==> src/rtl/boot_pkg.sv <==
// Shared types and constants for the boot sequencer and its byte packer.
package boot_pkg;

  typedef enum logic [2:0] {
    S_HDR,
    S_DATA,
    S_CSUM,
    S_RUN,
    S_ERR
  } boot_state_t;

  localparam int unsigned HDR_BYTES = 4;
  localparam int unsigned CSUM_W    = 8;
  localparam int unsigned BYTE_W    = 8;
  localparam int unsigned WORD_W    = 32;
  localparam int unsigned IDX_W     = $clog2(HDR_BYTES);

endpackage

==> src/rtl/byte_packer.sv <==
// Little-endian byte-to-word packer; word_c is the assembled word on the
// cycle the 4th byte is presented, flagged by word_done_c.
module byte_packer
  import boot_pkg::*;
(
  input  logic              clk_i,
  input  logic              rst_i,
  input  logic              clr_i,
  input  logic              en_i,
  input  logic [BYTE_W-1:0] byte_i,
  output logic [WORD_W-1:0] word_c,
  output logic              word_done_c
);

  logic [IDX_W-1:0]         idx_q, idx_d;
  logic [WORD_W-BYTE_W-1:0] shift_q, shift_d;

  always_ff @(posedge clk_i) begin
    if (rst_i) begin
      idx_q   <= '0;
      shift_q <= '0;
    end else begin
      idx_q   <= idx_d;
      shift_q <= shift_d;
    end
  end

  // New byte enters at the top so the first byte ends up in bits [7:0].
  always_comb begin
    word_c      = {byte_i, shift_q};
    word_done_c = en_i && (idx_q == IDX_W'(HDR_BYTES - 1));
    idx_d       = idx_q;
    shift_d     = shift_q;
    if (clr_i) begin
      idx_d   = '0;
      shift_d = '0;
    end else if (en_i) begin
      idx_d   = idx_q + IDX_W'(1);
      shift_d = word_c[WORD_W-1:BYTE_W];
    end
  end

endmodule

==> src/rtl/boot_ctrl.sv <==
// Boot sequencer: loads a counted, checksummed image into instruction memory
// over a byte stream, then releases the core from reset.
module boot_ctrl
  import boot_pkg::*;
#(
  parameter int unsigned     XLEN      = 32,
  parameter logic [XLEN-1:0] BASE_ADDR = '0,
  parameter int unsigned     MAX_WORDS = 1024
) (
  input  logic            clk_i,
  input  logic            rst_i,
  input  logic            rx_valid_i,
  input  logic [7:0]      rx_data_i,
  output logic            rx_ready_o,
  output logic            imem_we_o,
  output logic [XLEN-1:0] imem_addr_o,
  output logic [XLEN-1:0] imem_data_o,
  output logic            cpu_rst_o,
  output logic            done_o,
  output logic            err_o
);

  localparam int unsigned CNT_W = $clog2(MAX_WORDS + 1);

  boot_state_t       state_q, state_d;
  logic              rx_ready_q, rx_ready_d;
  logic              imem_we_q, imem_we_d;
  logic [XLEN-1:0]   imem_addr_q, imem_addr_d;
  logic [XLEN-1:0]   imem_data_q, imem_data_d;
  logic [XLEN-1:0]   next_addr_q, next_addr_d;
  logic              cpu_rst_q, cpu_rst_d;
  logic              done_q, done_d;
  logic              err_q, err_d;
  logic [CNT_W-1:0]  word_count_q, word_count_d;
  logic [CNT_W-1:0]  word_cnt_q, word_cnt_d;
  logic [CSUM_W-1:0] csum_q, csum_d;

  logic              xfer;
  logic              pack_en;
  logic              pack_clr;
  logic [WORD_W-1:0] word_c;
  logic              word_done_c;
  logic              last_word;

  assign xfer      = rx_valid_i & rx_ready_q;
  assign pack_en   = xfer && ((state_q == S_HDR) || (state_q == S_DATA));
  assign pack_clr  = (state_d != state_q);
  assign last_word = (word_cnt_q == (word_count_q - CNT_W'(1)));

  byte_packer u_packer (
    .clk_i       (clk_i),
    .rst_i       (rst_i),
    .clr_i       (pack_clr),
    .en_i        (pack_en),
    .byte_i      (rx_data_i),
    .word_c      (word_c),
    .word_done_c (word_done_c)
  );

  always_ff @(posedge clk_i) begin
    if (rst_i) begin
      state_q      <= S_HDR;
      rx_ready_q   <= 1'b0;
      imem_we_q    <= 1'b0;
      imem_addr_q  <= BASE_ADDR;
      imem_data_q  <= '0;
      next_addr_q  <= BASE_ADDR;
      cpu_rst_q    <= 1'b1;
      done_q       <= 1'b0;
      err_q        <= 1'b0;
      word_count_q <= '0;
      word_cnt_q   <= '0;
      csum_q       <= '0;
    end else begin
      state_q      <= state_d;
      rx_ready_q   <= rx_ready_d;
      imem_we_q    <= imem_we_d;
      imem_addr_q  <= imem_addr_d;
      imem_data_q  <= imem_data_d;
      next_addr_q  <= next_addr_d;
      cpu_rst_q    <= cpu_rst_d;
      done_q       <= done_d;
      err_q        <= err_d;
      word_count_q <= word_count_d;
      word_cnt_q   <= word_cnt_d;
      csum_q       <= csum_d;
    end
  end

  always_comb begin
    state_d = state_q;
    unique case (state_q)
      S_HDR: begin
        if (word_done_c) begin
          if ((word_c == '0) || (word_c > WORD_W'(MAX_WORDS))) state_d = S_ERR;
          else                                                 state_d = S_DATA;
        end
      end
      S_DATA: begin
        if (word_done_c && last_word) state_d = S_CSUM;
      end
      S_CSUM: begin
        if (xfer) state_d = (rx_data_i == csum_q) ? S_RUN : S_ERR;
      end
      S_RUN:   state_d = S_RUN;
      S_ERR:   state_d = S_ERR;
      default: state_d = S_ERR;
    endcase
  end

  // Output/datapath registers follow the next state so they change with it.
  always_comb begin
    rx_ready_d   = (state_d == S_HDR) || (state_d == S_DATA) || (state_d == S_CSUM);
    cpu_rst_d    = (state_d != S_RUN);
    done_d       = (state_d == S_RUN);
    err_d        = (state_d == S_ERR);
    imem_we_d    = 1'b0;
    imem_addr_d  = imem_addr_q;
    imem_data_d  = imem_data_q;
    next_addr_d  = next_addr_q;
    word_count_d = word_count_q;
    word_cnt_d   = word_cnt_q;
    csum_d       = csum_q;

    if ((state_q == S_HDR) && word_done_c) begin
      word_count_d = CNT_W'(word_c);
    end

    if ((state_q == S_DATA) && xfer) begin
      csum_d = CSUM_W'(csum_q + rx_data_i);
    end

    if ((state_q == S_DATA) && word_done_c) begin
      imem_we_d   = 1'b1;
      imem_addr_d = next_addr_q;
      imem_data_d = XLEN'(word_c);
      next_addr_d = next_addr_q + XLEN'(4);
      word_cnt_d  = word_cnt_q + CNT_W'(1);
    end
  end

  assign rx_ready_o  = rx_ready_q;
  assign imem_we_o   = imem_we_q;
  assign imem_addr_o = imem_addr_q;
  assign imem_data_o = imem_data_q;
  assign cpu_rst_o   = cpu_rst_q;
  assign done_o      = done_q;
  assign err_o       = err_q;

endmodule

==> config.mk <==
export PLATFORM = asap7
export DESIGN_NAME = boot_ctrl
export DESIGN_NICKNAME = d
export VERILOG_FILES = /design/src/rtl/boot_pkg.sv /design/src/rtl/byte_packer.sv /design/src/rtl/boot_ctrl.sv
export SDC_FILE = /design/constraint.sdc
export NUM_CORES = 1
export LEC_CHECK = 0
export BUFFER_PORTS_ARGS = -buffer_cell BUFx4_ASAP7_75t_R
export CAP_MARGIN = 20
export CORE_MARGIN = 2.5
export CORE_UTILIZATION = 57
export CORNER = BC
export DETAILED_ROUTE_END_ITERATION = 10
export HOLD_SLACK_MARGIN = 6.0
export PLACE_DENSITY = 0.79
export RECOVER_POWER = 100
export SYNTH_ARGS = -nofsm -noshare
export SYNTH_HDL_FRONTEND = slang
export SYNTH_SLANG_ARGS = --single-unit
==> constraint.sdc <==
# times in ps, capacitances in fF
create_clock -name clk_i -period 550 [get_ports clk_i]
set_input_delay 82.5 -clock clk_i [delete_from_list [all_inputs] [get_ports clk_i]]
set_output_delay 82.5 -clock clk_i [all_outputs]
set_load 0.5 [all_outputs]
**Word-level counts from Yosys, hierarchy flattened**

Index checks and enable logic that the tools add are counted.

- Magnitude comparators: 1
- Mux-type cells: 7
- Shift operators: 0
- Add/sub/neg operators: 5
- Reduce and logical (&&, ||, !) cells: 14
- Eq/ne operators: 12
- Bitwise gates (word level): 1
- Divide/modulo/power cells: 0
- Multipliers: 0

Operator list:

| cell | count |
|---|---|
| $add A32 B3 Y32 const B | 1 |
| $gt A32 B11 Y1 const B | 1 |
| $logic_not A32 Y1 | 1 |
| $mux W3 | 5 |
| $eq A3 B2 Y1 const B | 4 |
| $pmux W3 S4 | 1 |
| $add A11 B1 Y11 const B | 1 |
| $eq A11 B11 Y1 | 1 |
| $sub A11 B1 Y11 const B | 1 |
| $add A8 B8 Y8 | 1 |
| $eq A8 B8 Y1 | 1 |
| $eq A3 B1 Y1 const B | 2 |
| $logic_and A1 B1 Y1 | 6 |
| $logic_not A3 Y1 | 2 |
| $logic_or A1 B1 Y1 | 4 |
| $eq A3 B3 Y1 const B | 1 |
| $ne A3 B2 Y1 const B | 1 |
| $ne A3 B3 Y1 | 1 |
| $add A2 B1 Y2 const B | 1 |
| $eq A2 B2 Y1 const B | 1 |
| $reduce_or A2 Y1 | 1 |
| $and A1 B1 Y1 | 1 |
| $mux W1 | 1 |

- Bits of input ports: 11
- Flip-flop bits (word level): 160
- Memory bits (writable): 0
- Memories kept: 0
- Bits in latches: 0
- Bits in read-only memories: 0
- Output and inout bits: 69
- Word-level logic and storage cells: 54

**Logic depth before layout (Yosys ltp)**

- Depth after elaboration: 10
- Gate-level depth with buffers: 15
- Depth with buffers taken out: 15

**By module**

A second synthesis with hierarchy kept.

- Cell total of the unflattened synthesis: 834
- Area total of the unflattened synthesis: 107.250 µm²

Modules (own cells, without submodules):

| module | seq. area each (µm²) | cells each | times used | area each (µm²) |
|---|---|---|---|---|
| boot_ctrl | 37.616 | 711 | 1 | 91.227 |
| byte_packer | 7.582 | 123 | 1 | 16.023 |

**Least setup slack after synthesis**

No wires, ideal clock.

- Path type: input to register
- Start point: input rx_data_i[0]
- End point: register csum_q[7]
- Arrival: 311.8 ps
- Required time: 534.7 ps
- Buffers on the path: 0
- Path slack: 222.9 ps
- Stages: 15
- Cells stage by stage: INVx1 -> NOR2x1 -> FAx1 -> INVx1 -> FAx1 -> INVx1 -> FAx1 -> INVx1 -> FAx1 -> INVx1 -> FAx1 -> FAx1 -> XNOR2x2 -> OR3x1 -> AND3x1

- Word-level cells in the longest chain between the ends: 1

Ends and longest elaborated chain:

| item | line | source |
|---|---|---|
| from (decl) | boot_ctrl.sv:13 | `input logic [7:0] rx_data_i,` |
| $add A8 B8 Y8 | boot_ctrl.sv:130 | `csum_d = CSUM_W'(csum_q + rx_data_i);` |
| to (signal assigned) | boot_ctrl.sv:86 | `csum_q <= csum_d;` |
| to (decl) | boot_ctrl.sv:36 | `logic [CSUM_W-1:0] csum_q, csum_d;` |

No other way between the ends.
A chain may end at the register's enable or synchronous reset.

**Worst setup path after layout**

- Start point: register state_q[2]
- End point: register imem_addr_q[5], in the netlist imem_addr_o[5]

- Word-level cells in the longest chain between the ends: 5
- Elaborated cells on any way between the ends: 6
- Classes of those cells: eq/ne (1); reduce/logical (5)

Ends and longest elaborated chain:

| item | line | source |
|---|---|---|
| from (decl) | boot_ctrl.sv:25 | `boot_state_t state_q, state_d;` |
| from (signal assigned) | boot_ctrl.sv:75 | `state_q <= state_d;` |
| $eq A3 B1 Y1 or $logic_not A3 Y1 (tied branches) | boot_ctrl.sv:46, boot_ctrl.sv:133 |  |
| $logic_or A1 B1 Y1 | boot_ctrl.sv:46 | `assign pack_en = xfer && ((state_q == S_HDR) \|\| (state_q == S_DATA));` |
| $logic_and A1 B1 Y1 | boot_ctrl.sv:46 |  |
| $logic_and A1 B1 Y1 | byte_packer.sv:31 | `word_done_c = en_i && (idx_q == IDX_W'(HDR_BYTES - 1));` |
| $logic_and A1 B1 Y1 * | boot_ctrl.sv:133 | `if ((state_q == S_DATA) && word_done_c) begin` |
| to (signal assigned) | boot_ctrl.sv:78 | `imem_addr_q <= imem_addr_d;` |
| to (decl) | boot_ctrl.sv:28 | `logic [XLEN-1:0] imem_addr_q, imem_addr_d;` |

Mark *: on every way between the ends. The rest lies on a longest branch, timed or not.

==> insert_results.sql <==
INSERT INTO impl_metrics (metric_group, metric, value, unit) VALUES
('sta', 'fmax', '2850', 'MHz'),
('sta', 'setup_viol_count_final', '0', ''),
('layout', 'final_cells', '923', ''),
('floorplan', 'die_area', '339', 'um2'),
('synth', 'synth.cell_area', '103', 'um2'),
('layout', 'area_delta_synth_final', '13.5', '%'),
('routing', 'post_drt_wl_per_cell', '2.05', 'um'),
('synth', 'yosys.area_share.xor_xnor', '6.56', '%'),
('run', 'cap_violations', '0', ''),
('worst_setup_path', 'crit_start', 'state_q[2]$_SDFF_PP0_', ''),
('global_routing', 'm4_usage', '2.75', '%'),
('cts', 'tritoncts_buffers', '17', ''),
('placed_design', 'place.detailed.instances', '892', ''),
('sta', 'setup_tns', '0', 'ps'),
('layout', 'antenna_cells', '0', ''),
('synth', 'syn-instance-count', '762', ''),
('min_path', 'hp-class', 'input port to register', ''),
('routing', 'vias', '6477', ''),
('synth', 'synth_cell_type_count', '29', ''),
('global_routing', 'first_global_vias', '6116', ''),
('worst_setup_path', 'critPathKind', 'register to register', ''),
('synth', 'synth_sequential_area_ratio', '44.0', '%'),
('routing', 'drt_pre_antenna_iters', '4', ''),
('worst_setup_path', 'worst_ep_required_time', '603', 'ps'),
('placed_design', 'finalWeightedCongestion', '0.537', ''),
('power', 'vdd_drop_max', '3040', 'uV'),
('synth', 'dominantRegCellSynth', 'DFFHQNx1_ASAP7_75t_R', ''),
('sta', 'max_slew_headroom_at_the_worst_pin', '36.4', '%'),
('placed_design', 'placedInstanceArea', '110', 'um2'),
('synth', 'postSynth.asyncResetShare', '0', '%'),
('worst_setup_path', 'worstRegToRegCells', '5', ''),
('worst_setup_path', 'timing.critical_path.from_type', 'register', ''),
('power', 'totalPowerFinal', '954', 'uW'),
('floorplan', 'die_w', '18.4', 'um'),
('floorplan', 'fp-row-count', '48', ''),
('cts', 'cts.path.max_buffers', '2', ''),
('sta', 'period_share', '63.8', '%'),
('worst_setup_path', 'cp-endpoint', 'imem_addr_o[5]$_SDFFE_PP0P_', ''),
('worst_setup_path', 'end_kind', 'register', ''),
('layout', 'share_of_final_layout_standard_cells_stronger_than_drive_strength_1', '36.5', '%'),
('global_routing', 'globalRoutem2Util', '14.5', '%'),
('global_routing', 'global_route.usage.total', '6.70', '%'),
('sta', 'unrepaired_setup_endpoints_after_global_routing', 'no', ''),
('sta', 'layout_min_cycle_time', '351', 'ps'),
('layout', 'fin_nets', '832', ''),
('cts', 'postCtsSetupRepairBufs', '0', ''),
('synth', 'syn_avg_cell_area', '0.135', 'um2'),
('sta', 'clock-skew-final', '4.58', 'ps'),
('outcome', 'outcome', 'finished, final reports clean', ''),
('cts', 'cts_resized', '0', ''),
('worst_setup_path', 'critical_path.cell_chain', 'NAND2x1, OR4x1, NOR2x1, BUFx2, OA211x2', ''),
('cts', 'cts_max_level', '4', ''),
('sta', 'hold_viol', '0', ''),
('global_routing', 'globalRouteOverflowTotal', '0', ''),
('routing', 'final_antenna_net_count', '0', ''),
('global_routing', 'grt_first_pass_wirelength', '3030', 'um'),
('global_routing', 'maximum_number_of_pins_on_one_net_before_global_route_repair', '65', ''),
('floorplan', 'initial_core_util', '59.4', '%'),
('sta', 'worst_slew_pin_slew', '204', 'ps'),
('worst_setup_path', 'slowest_delay', '88', 'ps'),
('worst_setup_path', 'critPathArrivalTime', '404', 'ps'),
('global_routing', 'grtUsagem3', '13.4', '%'),
('synth', 'synth-compound-area-share', '16.9', '%'),
('floorplan', 'top_level_ports', '80', ''),
('routing', 'drc', '0', ''),
('floorplan', 'core_area', '173', 'um2'),
('sta', 'slew_viol_final', '0', ''),
('global_routing', 'routing_layer_with_the_top_usage_in_global_route', 'M2', ''),
('cts', 'cts_tree', 'built', ''),
('placed_design', 'io_buffer_count', '77', ''),
('synth', 'synthSimpleGateAreaFrac', '23.1', '%');
[metal layers]
metal / share of wire [%] / wire length (um) / vias to the layer above
M1: - / - / 2623
M2: 40 / 749 / 3492
M3: 49 / 924 / 303
M4: 7.9 / 149 / 59
M5: 3.4 / 65 / 0
M6: 0 / 0 / 0
M7: 0 / 0 / -
[cells in the mapped netlist (2+ instances only)]
master                count  area, um2
AND2x2_ASAP7_75t_R       39       3.41
FAx1_ASAP7_75t_R          6       1.22
XOR2x2_ASAP7_75t_R       22       3.53
AOI211x1_ASAP7_75t_R     25       4.37
OA21x2_ASAP7_75t_R        7      0.714
XNOR2x2_ASAP7_75t_R      20       3.21
NAND2x1_ASAP7_75t_R      86       7.52
OAI21x1_ASAP7_75t_R      11       1.28
OA211x2_ASAP7_75t_R      79       9.21
DFFHQNx1_ASAP7_75t_R    155       45.2
NAND3x1_ASAP7_75t_R       2      0.321
OR3x1_ASAP7_75t_R        19       1.66
NOR2x1_ASAP7_75t_R       14       1.22
BUFx2_ASAP7_75t_R        45       3.28
AND3x1_ASAP7_75t_R       37       3.24
AOI21x1_ASAP7_75t_R       5      0.583
OR5x1_ASAP7_75t_R        10       1.17
OR4x1_ASAP7_75t_R         7      0.714
AO21x1_ASAP7_75t_R       12       1.05
INVx1_ASAP7_75t_R       111       4.86
AND4x1_ASAP7_75t_R       21       2.14
OR2x2_ASAP7_75t_R        22       1.92
[worst min path at each step]
stage,start,endpoint,slack (ps),cells past startpoint
after CTS,rst_i,state_q[2]$_SDFF_PP0_,34,2
after global routing,rst_i,state_q[2]$_SDFF_PP0_,31,2
after global placement,u_packer.shift_q[1]$_SDFFE_PP0P_,u_packer.shift_q[1]$_SDFFE_PP0P_,43,1
final,rst_i,state_q[2]$_SDFF_PP0_,34,2
after floorplan,u_packer.shift_q[4]$_SDFFE_PP0P_,u_packer.shift_q[4]$_SDFFE_PP0P_,41,1
after detailed placement,u_packer.shift_q[3]$_SDFFE_PP0P_,u_packer.shift_q[3]$_SDFFE_PP0P_,44,1
[state kept, by name, summed over array words and instances, names as in the netlist]
| register | flops |
|---|---|
| cpu_rst_o | 1 |
| rx_ready_o | 1 |
| imem_data_o | 32 |
| u_packer.shift_q | 24 |
| imem_addr_o | 30 |
| csum_q | 8 |
| done_o | 1 |
| next_addr_q | 30 |
| word_count_q | 11 |
| u_packer.idx_q | 2 |
| state_q | 3 |
| word_cnt_q | 11 |
| imem_we_o | 1 |
[kinds of logic (layout without fill, tap and decap cells)]
family	count (synthesis)	in the layout
DFF	155	155
xor gates and xnor gates	42	42
adders and majority gates	6	6
other	1	2
buffers and inverters	158	222
AOI/OAI and AO/OA	140	140
and+or+nand+nor	260	260
[cell type report]
cell class	count	area [um2]
clock inverters	4	0.569
clock buffers	27	5.83
repair buffers	80	8.09
multi-input cells	448	49.0
well taps	96	2.80
flip-flops and latches	155	45.2
fillers	844	56.4
inverters	111	4.87
tie cells	2	0.0875
[power by group]
| group | switching, mW | internal [mW] | total [mW] |
|---|---|---|---|
| sequential | 0.00707 | 0.432 | 0.439 |
| combinational | 0.0226 | 0.0196 | 0.0422 |
| clock | 0.169 | 0.304 | 0.473 |
| total | 0.198 | 0.755 | 0.954 |
[critical path: cells and delay by family (launching register included)]
family                 cells  cell delay, ps
AND/OR/NAND/NOR            3             143
buffers and inverters      1              82
flip-flops                 1              58
AO/OA/AOI/OAI              1              38
[placed cells by master (no fill, tap or decap), types with 16 or more instances in the layout]
cell type             instances
BUFx10_ASAP7_75t_R           16
BUFx4_ASAP7_75t_R            78
AND2x2_ASAP7_75t_R           39
AND4x1_ASAP7_75t_R           21
DFFHQNx1_ASAP7_75t_R        155
INVx1_ASAP7_75t_R           110
XOR2x2_ASAP7_75t_R           22
OA211x2_ASAP7_75t_R          79
NAND2x1_ASAP7_75t_R          86
OR2x2_ASAP7_75t_R            22
AOI211x1_ASAP7_75t_R         25
OR3x1_ASAP7_75t_R            19
XNOR2x2_ASAP7_75t_R          20
AND3x1_ASAP7_75t_R           37
[stage by stage]
stage / util (%) / worst slack, ps / hold WS [ps]
final: 67.4 / 199 / 33.7
after floorplan: - / 223 / 40.9
after global routing: 67.4 / 185 / 31.2
after CTS: 67.6 / 219 / 33.5
after detailed placement: 63.9 / 187 / 43.6
after global placement: 63.7 / 195 / 42.6
No activity file was read; power rests on OpenSTA's default activity.
